`src/rtl/lutram_fifo_if.sv`:
```
// lutram_fifo_if: handshake/data bundle between a FIFO user and lutram_fifo.
//   master modport - the user side. It drives push/pushData/pop/clearErrors and
//                    observes the head data, the level, the flags and the errors.
//   slave modport  - the FIFO side. It is the mirror of the master modport.
interface lutram_fifo_if #(
  parameter int nrOfAddressBits = 5,
  parameter int nrOfDataBits    = 32
);
  logic                      push;
  logic [nrOfDataBits-1:0]   pushData;
  logic                      pop;
  logic [nrOfDataBits-1:0]   popData;
  logic                      full;
  logic                      empty;
  logic                      almostFull;
  logic                      almostEmpty;
  logic [nrOfAddressBits:0]  fillLevel;
  logic                      overflow;
  logic                      underflow;
  logic                      clearErrors;

  modport master (
    output push, pushData, pop, clearErrors,
    input  popData, full, empty, almostFull, almostEmpty, fillLevel,
           overflow, underflow
  );

  modport slave (
    input  push, pushData, pop, clearErrors,
    output popData, full, empty, almostFull, almostEmpty, fillLevel,
           overflow, underflow
  );
endinterface

```
`src/rtl/lutram_fifo.sv`:
```
// lutram_fifo: single-clock first-word-fall-through FIFO on an async-read
// LUT RAM. The head entry is always presented on popData, so a read costs
// no latency. The design also provides a fill counter, programmable
// almost-full/almost-empty thresholds, and sticky overflow/underflow flags.
// Ports:
//   clock - rising-edge clock
//   reset - synchronous, active-high. It clears the pointers, the level and
//           the error flags. RAM contents are kept.
//   bus   - lutram_fifo_if.slave: push/pushData, pop/popData, full, empty,
//           almostFull, almostEmpty, fillLevel, overflow, underflow, clearErrors
module lutram_fifo #(
  parameter int nrOfAddressBits  = 5,
  parameter int nrOfDataBits     = 32,
  parameter int almostFullLevel  = 2**nrOfAddressBits - 2,
  parameter int almostEmptyLevel = 2
) (
  input  logic         clock,
  input  logic         reset,
  lutram_fifo_if.slave bus
);
  localparam int AW    = nrOfAddressBits;
  localparam int DW    = nrOfDataBits;
  localparam int DEPTH = 2**AW;

  localparam logic [AW:0] DEPTH_LVL = (AW+1)'(DEPTH);
  localparam logic [AW:0] AF_LVL    = (AW+1)'(almostFullLevel);
  localparam logic [AW:0] AE_LVL    = (AW+1)'(almostEmptyLevel);

  logic [DW-1:0] mem [DEPTH];

  logic [AW-1:0] wr_ptr_q, wr_ptr_d;
  logic [AW-1:0] rd_ptr_q, rd_ptr_d;
  logic [AW:0]   fill_q, fill_d;
  logic          overflow_q, overflow_d;
  logic          underflow_q, underflow_d;

  logic full_w, empty_w, push_ok, pop_ok;

  // All flags are decoded from the registered level. They therefore follow
  // the causing edge by one cycle.
  assign full_w  = (fill_q == DEPTH_LVL);
  assign empty_w = (fill_q == '0);

  assign pop_ok  = bus.pop & ~empty_w;
  // A full FIFO still accepts a push when a pop frees a slot in the same cycle.
  assign push_ok = bus.push & (~full_w | pop_ok);

  always_comb begin
    wr_ptr_d    = wr_ptr_q;
    rd_ptr_d    = rd_ptr_q;
    fill_d      = fill_q;
    overflow_d  = overflow_q;
    underflow_d = underflow_q;

    if (push_ok) wr_ptr_d = wr_ptr_q + AW'(1);
    if (pop_ok)  rd_ptr_d = rd_ptr_q + AW'(1);

    unique case ({push_ok, pop_ok})
      2'b10:   fill_d = fill_q + (AW+1)'(1);
      2'b01:   fill_d = fill_q - (AW+1)'(1);
      default: fill_d = fill_q;
    endcase

    // A new error event outranks clearErrors, so no event is lost.
    if (bus.clearErrors) begin
      overflow_d  = 1'b0;
      underflow_d = 1'b0;
    end
    if (bus.push & ~push_ok)  overflow_d  = 1'b1;
    if (bus.pop  & empty_w)   underflow_d = 1'b1;
  end

  always_ff @(posedge clock) begin
    if (reset) begin
      wr_ptr_q    <= '0;
      rd_ptr_q    <= '0;
      fill_q      <= '0;
      overflow_q  <= 1'b0;
      underflow_q <= 1'b0;
    end else begin
      wr_ptr_q    <= wr_ptr_d;
      rd_ptr_q    <= rd_ptr_d;
      fill_q      <= fill_d;
      overflow_q  <= overflow_d;
      underflow_q <= underflow_d;
    end
  end

  // The RAM is never reset. A push that coincides with reset is dropped, so
  // the RAM stays consistent with the cleared pointers.
  always_ff @(posedge clock) begin
    if (push_ok && !reset) mem[wr_ptr_q] <= bus.pushData;
  end

  assign bus.popData     = mem[rd_ptr_q];
  assign bus.full        = full_w;
  assign bus.empty       = empty_w;
  assign bus.almostFull  = (fill_q >= AF_LVL);
  assign bus.almostEmpty = (fill_q <= AE_LVL);
  assign bus.fillLevel   = fill_q;
  assign bus.overflow    = overflow_q;
  assign bus.underflow   = underflow_q;
endmodule
```
`src/flat_wrapper.sv`:
```
// flat-port wrapper written by rule: the top's interface ports become plain ports
module lutram_fifo_flat 
#(
  parameter int nrOfAddressBits  = 5,
  parameter int nrOfDataBits     = 32,
  parameter int almostFullLevel  = 2**nrOfAddressBits - 2,
  parameter int almostEmptyLevel = 2
)
  (clock, reset, bus_push, bus_pushData, bus_pop, bus_clearErrors, bus_popData, bus_full, bus_empty, bus_almostFull, bus_almostEmpty, bus_fillLevel, bus_overflow, bus_underflow);
  lutram_fifo_if #(.nrOfAddressBits(nrOfAddressBits), .nrOfDataBits(nrOfDataBits)) bus_i ();
  input  logic clock;
  input  logic reset;
  input wire logic [$bits(bus_i.push)-1:0] bus_push;
  input wire logic [$bits(bus_i.pushData)-1:0] bus_pushData;
  input wire logic [$bits(bus_i.pop)-1:0] bus_pop;
  input wire logic [$bits(bus_i.clearErrors)-1:0] bus_clearErrors;
  output wire logic [$bits(bus_i.popData)-1:0] bus_popData;
  output wire logic [$bits(bus_i.full)-1:0] bus_full;
  output wire logic [$bits(bus_i.empty)-1:0] bus_empty;
  output wire logic [$bits(bus_i.almostFull)-1:0] bus_almostFull;
  output wire logic [$bits(bus_i.almostEmpty)-1:0] bus_almostEmpty;
  output wire logic [$bits(bus_i.fillLevel)-1:0] bus_fillLevel;
  output wire logic [$bits(bus_i.overflow)-1:0] bus_overflow;
  output wire logic [$bits(bus_i.underflow)-1:0] bus_underflow;
  assign bus_i.push = bus_push;
  assign bus_i.pushData = bus_pushData;
  assign bus_i.pop = bus_pop;
  assign bus_i.clearErrors = bus_clearErrors;
  assign bus_popData = bus_i.popData;
  assign bus_full = bus_i.full;
  assign bus_empty = bus_i.empty;
  assign bus_almostFull = bus_i.almostFull;
  assign bus_almostEmpty = bus_i.almostEmpty;
  assign bus_fillLevel = bus_i.fillLevel;
  assign bus_overflow = bus_i.overflow;
  assign bus_underflow = bus_i.underflow;
  lutram_fifo #(.nrOfAddressBits(nrOfAddressBits), .nrOfDataBits(nrOfDataBits), .almostFullLevel(almostFullLevel), .almostEmptyLevel(almostEmptyLevel)) u_core (.clock(clock), .reset(reset), .bus(bus_i));
endmodule
```
`config.mk`:
```
export PLATFORM = ihp-sg13g2
export DESIGN_NAME = lutram_fifo_flat
export DESIGN_NICKNAME = d
export VERILOG_FILES = /design/src/rtl/lutram_fifo_if.sv /design/src/rtl/lutram_fifo.sv /design/src/flat_wrapper.sv
export SDC_FILE = /design/constraint.sdc
export NUM_CORES = 1
export LEC_CHECK = 0
export ABC_CLOCK_PERIOD_IN_PS = 1600
export CORE_MARGIN = 22
export CORE_UTILIZATION = 57
export CTS_BUF_LIST = sg13g2_buf_4
export CTS_CLUSTER_SIZE = 8
export DETAILED_ROUTE_END_ITERATION = 8
export DONT_BUFFER_PORTS = 1
export GPL_ROUTABILITY_DRIVEN = 0
export HOLD_SLACK_MARGIN = 0.08
export PLACE_DENSITY = 0.79
export SETUP_SLACK_MARGIN = 0.4
export SLEW_MARGIN = 20
export SYNTH_ARGS = -nofsm -noshare
export SYNTH_HDL_FRONTEND = slang
export SYNTH_SLANG_ARGS = --single-unit
```
`constraint.sdc`:
```
create_clock -name clock -period 1.6 [get_ports clock]
set_clock_uncertainty 0.2 [all_clocks]
set_input_delay 0.08 -clock clock [delete_from_list [all_inputs] [get_ports clock]]
set_output_delay 0.08 -clock clock [all_outputs]
set_load 0.03 [all_outputs]
```
# After elaboration in Yosys (flattened, before gate mapping)
# Memories as Yosys holds them, arrays and structs flattened. A register that Yosys moved wholly into a read port is not among the register bits.
# Cells that the tools add are included.
# op_classes
order_cmp	2
n_bitwise	8
mux	8
add_sub_neg	4
div	0
n_eq_ne	3
n_mul	0
n_reduce_logical	6
shifts	0
# ops
cell	count
$pmux 6 s2	1
$add 5x1->5 const B	2
$mux 5	2
$add 6x1->6 const B	1
$eq 6x6->1 const B	1
$ge 6x5->1 const B	1
$le 6x2->1 const B	1
$logic_not 6->1	1
$reduce_bool 2->1	3
$sub 6x1->6 const B	1
$mux 1	5
$and 1x1->1	4
$not 1->1	3
$eq 2x1->1 const B	1
$eq 2x2->1 const B	1
$logic_and 1x1->1	1
$logic_not 1->1	1
$or 1x1->1	1
# word_totals
inputBits	37
elab_cells	37
mem_bits_ro	0
output_inout_bits	44
latchBits	0
ramBits	1024
ff_bits	18
mem_count	1
# mem_list
name	depth	word_bits	rd	rd_ports_with_merged_regs	wr	line_no	source
u_core.mem	32	32	1	1	1	lutram_fifo.sv:29	logic [DW-1:0] mem [DEPTH];

# Depth between registers and ports, before layout
# Gate-level depths: netlist of the first run.
# logic_depth
depth_word	8
ltp_mapped	10
mapped_depth_nobuf	5

# Least setup slack after synthesis of the first run
# No wires, ideal clock.
# synth_path
path_kind	register to register
from	register u_core.fill_q[3], in the netlist u_core.bus.fillLevel[3]
to	memory u_core.mem[17][10] in the netlist's numbering
path_buffers	5
arrival_time_ps	1386
synth_period_minus_slack_ps	1708
path_stages_with_launch	11
setup_time_ps	122
setup_slack_ps	-108
required_ps	1278
path_cell_list	dfrbpq_1 -> buf_8 -> or4_1 -> buf_2 -> nor4_2 -> nor4_2 -> buf_8 -> nand2_1 -> buf_8 -> buf_16 -> mux2_1
# synth_between
elab_chain_len	8
elab_cells_between_ends	10
classes_between	eq/ne (1); mux (2); bitwise (5); reduce/logical (2)
# synth_lines
element	line_no	source
start, declared	lutram_fifo.sv:33	logic [AW:0] fill_q, fill_d;
start signal, assigned	lutram_fifo.sv:83	fill_q <= fill_d;
$logic_not 6->1	lutram_fifo.sv:42	assign empty_w = (fill_q == '0);
$not 1->1	lutram_fifo.sv:44	assign pop_ok = bus.pop & ~empty_w;
$and 1x1->1	lutram_fifo.sv:44	
$or 1x1->1 *	lutram_fifo.sv:46	assign push_ok = bus.push & (~full_w | pop_ok);
$and 1x1->1 *	lutram_fifo.sv:46	
$logic_and 1x1->1 *	lutram_fifo.sv:92	if (push_ok && !reset) mem[wr_ptr_q] <= bus.pushData;
$mux 1 *	lutram_fifo.sv:92	
$mux 1 (implied by the code) *	lutram_fifo.sv:92	
end, declared	lutram_fifo.sv:29	
# Every way passes the cells marked *; elsewhere a longest branch is shown, timed or not.

==> flow_summary.json, run 1 <==
{
  "cts_root_buf": "buf_4",
  "grt_pass1_vias": 36000,
  "avgSynthCellArea_um2": 23.0,
  "power_frac_seq_pct": 64.3,
  "h-tree-depth": 5,
  "drive_gt1_share_pct": 16.4,
  "start_kind": "register",
  "violations": "max-fanout violations, negative setup slack",
  "fmax_mhz": 412,
  "fin_ws_ps": -829,
  "grt_setup_unrepaired": "yes",
  "sw_frac_of_total_pct": 20.0,
  "drc": 0,
  "crit_chain": "buf_8, buf_8, buf_8, buf_2, nand2b_1, o21ai_1, a22oi_1, nand3_1, nand4_1, buf_2, buf_8",
  "post_dp_cell_area_um2": 103000,
  "start_util_pct": 57.1,
  "hold_class": "register to register",
  "synth_seq_area_share_pct": 55.9,
  "slew_headroom_pct": 85.7,
  "rr_worst_depth": 17,
  "cellPowerDensity_nw_per_um2": 488,
  "die-width_um": 445,
  "fanout_violations": 1,
  "post_drt_wl_per_cell_um": 37.7,
  "final_cells": 5993,
  "post-place-ws_ps": -391,
  "leakagePower_nw": 3800,
  "ir_worst_vdd_v": 0.00887,
  "nets": 5915,
  "cp_slowest_cell": "dfrbpq_2",
  "core.rowCount": 106,
  "grt_max_degree": 33,
  "io_buffer_count": 0,
  "grt_overflow_total": 0,
  "hpwl_um": 130000,
  "ctsLongestPathBuffers": 4,
  "path_max_fanout": 8,
  "syn-cell-area_um2": 91800,
  "num_antenna_cells": 0,
  "metal3WireLength_um": 95300,
  "p_clk_share_pct": 22.0,
  "syn_inst": 3993,
  "comb_power_share_pct": 13.7,
  "fp.dieH_um": 445,
  "cp_data_required_time_ps": 1320,
  "final-setup-viol-count": 899,
  "numCtsBuffers": 228,
  "num_vias": 38500,
  "synth_cell_type_count": 32,
  "drt-metal2-wl_um": 113000,
  "vias_per_cell": 6.42,
  "wl_metal4_um": 17600,
  "outcome": "finished with violations",
  "hold_depth": 1,
  "post-route-period-util_pct": 152,
  "drt-total-wl_um": 226000,
  "routed.top_layer": "Metal5",
  "ys_ff_latch": 1047,
  "path_delay_family": "buffers and inverters",
  "insertion_delay_ps": 670,
  "critical_path_class": "register to primary output",
  "die-area_um2": 198000,
  "cp.depth": 11,
  "path_clk_slew_ps": 50,
  "io_pins": 81,
  "drt-initial-drc-count": 3326,
  "drv_cap": 0,
  "p_int_w": 0.0463,
  "critPathMostFrequentCell": "buf_8",
  "cp-end-kind": "primary output",
  "ys_warn_count": 1,
  "cts_sinks": 1047,
  "utilization_pct": 73.8,
  "hold_viol_final": 0,
  "grtUsageTotal_pct": 12.3,
  "postRouteAntennaNets": 0,
  "slew_viol_final": 0,
  "first_pass_iters": 5,
  "critPathBufInv": 6,
  "final_cell_area_um2": 119000,
  "cts_tree": "built",
  "fin_tns_setup_ps": -136470,
  "synth_top_area_share_pct": 55.9,
  "netSwitchingPower_w": 0.0116,
  "ys_top_cells_by_area": "dfrbpq_1 (56%), mux2_1 (21%), o21ai_1 (4.3%)",
  "taps": 0,
  "critical_path_arrival_ps": 2150,
  "synth_ff_type": "dfrbpq_1",
  "max_stage_delay_ps": 270,
  "placed_cells": 5189,
  "grt_pass1_wl_um": 283000,
  "synth.largest_area_cell": "dfrbpq_1",
  "area_delta_synth_final_pct": 29.2,
  "tightestPinTransition_ps": 359,
  "min_period_ps": 2430,
  "core_um2": 161000,
  "antenna_found_initial": 0
}
[cells in the mapped netlist, types with 28 or more instances]
master and count:
buf_8 76, nand3_1 114, buf_16 51, dfrbpq_1 1047, mux2_1 1059, nand4_1 31
nand2b_1 434, a22oi_1 220, mux4_1 40, o21ai_1 440, nor2_1 28, buf_2 80
buf_1 251
[worst paths after layout]
path                               to                     from  slack (ps)
hold / removal       u_core.mem[4][3]         u_core.mem[4][3]         120
setup / recovery       bus_popData[7]                 register        -830
hold reg to reg      u_core.mem[4][3]         u_core.mem[4][3]         120
setup reg to reg  u_core.bus.overflow  u_core.bus.fillLevel[3]        -370
[flip-flops by register name, indices dropped and copies added (netlist names), named ones only]
name                  cells
u_core.bus.underflow      1
u_core.rd_ptr_q           5
u_core.wr_ptr_q           5
u_core.mem             1024
u_core.bus.fillLevel      6
u_core.bus.overflow       1
[through the flow]
step           total power (W)  hold WS [ps]
2_1_floorplan           0.0413          50.7
3_3_place_gp            0.0437         -55.2
3_5_place_dp            0.0438         -54.1
4_1_cts                 0.0565         -12.0
5_1_grt                 0.0592          92.5
6_report                0.0578           117
[power groups by stage]
stage               Sequential, W  Clock, W  Combinational, W
global route               0.0372    0.0136           0.00843
finish                     0.0372    0.0127           0.00793
floorplan                  0.0375         0           0.00386
CTS                        0.0372    0.0122           0.00705
global placement           0.0376         0           0.00608
detailed placement         0.0377         0           0.00616
[kinds of logic after synthesis]
family	count (synthesis)	share of synthesized area (%)
multiplexers	1099	22.6
flip-flops	1047	55.9
AND/OR/NAND/NOR	692	6.93
AO/OA/AOI/OAI	668	7.03
buffers and inverters	476	7.43
XOR/XNOR	10	0.158
other	1	0.00790
[repair_timing]
action | in CTS | in global routing
setup endpoints to repair | 1091 | 1091
pin swaps | 109 | 109
hold buffers | 44 | 42
endpoints found under the hold margin | 1047 | 408
setup buffers | 134 | 73
gates resized for setup | 405 | 245
[cell usage in the layout, fill, tap and decap left out, types with 29 or more instances in the layout]
cell           Yosys  routed
buf_2             80     110
buf_16            51     215
dfrbpq_1        1047    1040
mux4_1            40      40
buf_8             76     263
buf_4              8     302
inv_1             10      92
tiehi              1    1047
nand3_1          114     114
nand2_2           12      29
mux2_1          1059    1057
dlygate4sd3_1      0      86
o21ai_1          440     440
nand2b_1         434     434
nand4_1           31      31
a22oi_1          220     220
buf_1            251     340
[area by class of cell]
| class | instances | area (um2) |
|---|---|---|
| clock buffers | 241 | 3500 |
| fillers | 5653 | 42100 |
| clock inverters | 104 | 608 |
| multi-input cells | 2469 | 33900 |
| flip-flops and latches | 1047 | 51300 |
| repair buffers | 1075 | 21700 |
| tie cells | 1047 | 7600 |
| inverters | 10 | 56.2 |
[layer usage]
| metal | global-route usage [%] | up-vias |
|---|---|---|
| Metal5 | 0.0154 | - |
| Metal4 | 0.286 | 18 |
| Metal2 | 30.3 | 18500 |
| Metal3 | 19.8 | 2042 |
| Metal1 | - | 17900 |
Note: power is estimated with default switching activity, not from simulation.
==> run 2, diff against run 1 <==
==> constraint.sdc (replaced) <==
create_clock -name clock -period 1.6 [get_ports clock]
set_clock_uncertainty 0.2 [all_clocks]
set_input_delay 0.32 -clock clock [delete_from_list [all_inputs] [get_ports clock]]
set_output_delay 0.32 -clock clock [all_outputs]
set_load 0.03 [all_outputs]
==> run 2 against run 1 <==
  * The flow still finishes with violations (max-fanout violations, negative setup slack)
  * Power is 0.78% lower
  * Critical path depth down 1
  * Maximum frequency shrank 8.9%
  * Wire length decreased by 7.0%
  * Register-to-register slack got worse by 130 ps
  * Final area is 1.9% lower
  * First-iteration DRC count is 16% lower
  * Count of clock-buffer cells in the layout stayed put
  * Largest cell class unchanged
==> flow_summary.json, run 2 (synthesized netlist as in run 1, its figures left out) <==
{
  "outcome": "finished with violations",
  "violations": "max-fanout violations, negative setup slack",
  "drt-total-wl_um": 210000,
  "die-area_um2": 198000,
  "power.total_w": 0.0574,
  "netSwitchingPower_w": 0.0112,
  "post-place-ws_ps": -573,
  "core.rowCount": 106,
  "metal2_usage_pct": 29.7,
  "cp_slowest_cell": "nand4_1",
  "insertion_delay_ps": 650,
  "io_pins": 81,
  "drt-initial-drc-count": 2800,
  "post_drt_wl_per_cell_um": 35.5,
  "largest_reg_flops": 1024,
  "drc": 0,
  "grtUsageTotal_pct": 12.2,
  "vias_per_cell": 6.28,
  "hold_class": "register to register",
  "comb_power_share_pct": 13.4,
  "ctsLongestPathBuffers": 4,
  "power_frac_seq_pct": 64.8,
  "final_cells": 5918,
  "taps": 0,
  "placed_cells": 5217,
  "path_delay_family": "buffers and inverters",
  "tightestPinTransition_ps": 324,
  "grt-busiest-layer": "Metal2",
  "post-route-period-util_pct": 167,
  "cts_root_buf": "buf_4",
  "first_pass_iters": 7,
  "start_kind": "register",
  "hold_viol_final": 0,
  "path_clk_slew_ps": 50,
  "fin_ws_ps": -1070,
  "hpwl_um": 134000,
  "sw_frac_of_total_pct": 19.5,
  "p_clk_share_pct": 21.8,
  "critical_path_class": "register to primary output",
  "use_metal3_pct": 19.7,
  "crit_chain": "buf_4, buf_4, buf_4, nand2b_1, o21ai_1, a22oi_1, nand3_1, nand4_1, buf_4, buf_4",
  "fmax_mhz": 375,
  "grt_max_degree": 33,
  "start_util_pct": 57.1,
  "nets": 5848,
  "antenna_found_initial": 2,
  "io_buffer_count": 0,
  "final-setup-viol-count": 1040,
  "max_stage_delay_ps": 260,
  "final_cell_mix": "mux2_1 (1056), tiehi (1047), dfrbpq_1 (1038)",
  "ir_worst_vdd_v": 0.0122,
  "layout_commonest_cell": "mux2_1",
  "h-tree-depth": 5,
  "fanout_violations": 1,
  "nFillCells": 6111,
  "drv_cap": 0,
  "die-width_um": 445,
  "leakagePower_nw": 3830,
  "utilization_pct": 72.4,
  "cellPowerDensity_nw_per_um2": 493,
  "drive_gt1_share_pct": 15.5,
  "p_int_w": 0.0462,
  "grt_pass1_vias": 35200,
  "path_max_fanout": 8,
  "area_delta_synth_final_pct": 26.7,
  "postRouteAntennaNets": 0,
  "core_um2": 161000,
  "grt_setup_unrepaired": "yes",
  "cp_data_required_time_ps": 1080,
  "numCtsBuffers": 228,
  "critPathMostFrequentCell": "buf_4",
  "num_antenna_cells": 0,
  "grt_pass1_wl_um": 279000,
  "cts_tree": "built",
  "final_cell_area_um2": 116000,
  "slew_viol_final": 0,
  "grt.metal4_usage_pct": 0.252,
  "critPathBufInv": 5,
  "post_dp_cell_area_um2": 104000,
  "slew_headroom_pct": 87.1,
  "fp.dieH_um": 445,
  "top_register": "u_core.mem",
  "grt_overflow_total": 0,
  "cp-end-kind": "primary output",
  "num_vias": 37200,
  "critical_path_arrival_ps": 2150,
  "min_period_ps": 2670,
  "cts_sinks": 1047
}
[run 2: worst register-to-register path, stage delays in order (launching register included)]
cell	delay (ps)
dfrbpq_2	200
buf_8	80
buf_16	70
nand3_1	130
buf_1	100
buf_1	60
buf_1	60
buf_1	70
buf_1	70
buf_1	70
buf_1	70
buf_1	60
buf_1	70
buf_2	80
buf_2	80
buf_2	70
buf_1	70
buf_2	70
nor2_2	90
nand3_1	100
nand2_1	90
nor3_2	40
[run 2: layout make-up]
class / instances / area, um2 / area share (%)
Clock buffer: 241 / 3500 / 3.01
Clock inverter: 96 / 573 / 0.493
Inverter: 10 / 59.9 / 0.0515
Multi-Input combinational cell: 2469 / 33800 / 29.1
Sequential cell: 1047 / 51300 / 44.1
Tie cell: 1047 / 7600 / 6.53
Timing Repair Buffer: 1008 / 19500 / 16.7
[run 2: power groups by stage]
| stage | clock (W) | sequential [W] | combinational [W] |
|---|---|---|---|
| after floorplan | 0 | 0.0375 | 0.00434 |
| after global placement | 0 | 0.0376 | 0.00627 |
| after detailed placement | 0 | 0.0376 | 0.00636 |
| after CTS | 0.0122 | 0.0372 | 0.00708 |
| after global routing | 0.0134 | 0.0372 | 0.00818 |
| final | 0.0125 | 0.0372 | 0.00769 |
[run 2: worst paths after layout]
| path | cells past startpoint | start | slack [ps] | end |
|---|---|---|---|---|
| worst min-delay path | 1 | u_core.mem[5][4] | 120 | u_core.mem[5][4] |
| worst max register to register | 21 | u_core.bus.fillLevel[3] | -500 | u_core.bus.fillLevel[5] |
| worst max-delay path | 10 | register | -1070 | bus_popData[10] |
| worst min register to register | 1 | u_core.mem[5][4] | 120 | u_core.mem[5][4] |
[run 2: timing repair]
action | in CTS | in global routing
setup buffers | 72 | 72
resized for setup | 233 | 229
endpoints found under the setup margin | 1091 | 1091
pin swaps | 57 | 71
endpoints found under the hold margin | 1047 | 23
hold buffers | 39 | 13
[run 2: metrics by stage]
stage / hold WS (ps) / TNS (ps)
floorplan: 96.7 / -26280
detailed placement: 107 / -73120
global placement: 106 / -31040
global route: 94.9 / -307360
CTS: 104 / -162950
finish: 117 / -223340
[run 2: layer usage]
| metal | routed length (um) | share of wire [%] |
|---|---|---|
| Metal3 | 90300 | 43 |
| Metal5 | 297 | 0.14 |
| Metal2 | 107000 | 51 |
| Metal4 | 12200 | 5.8 |
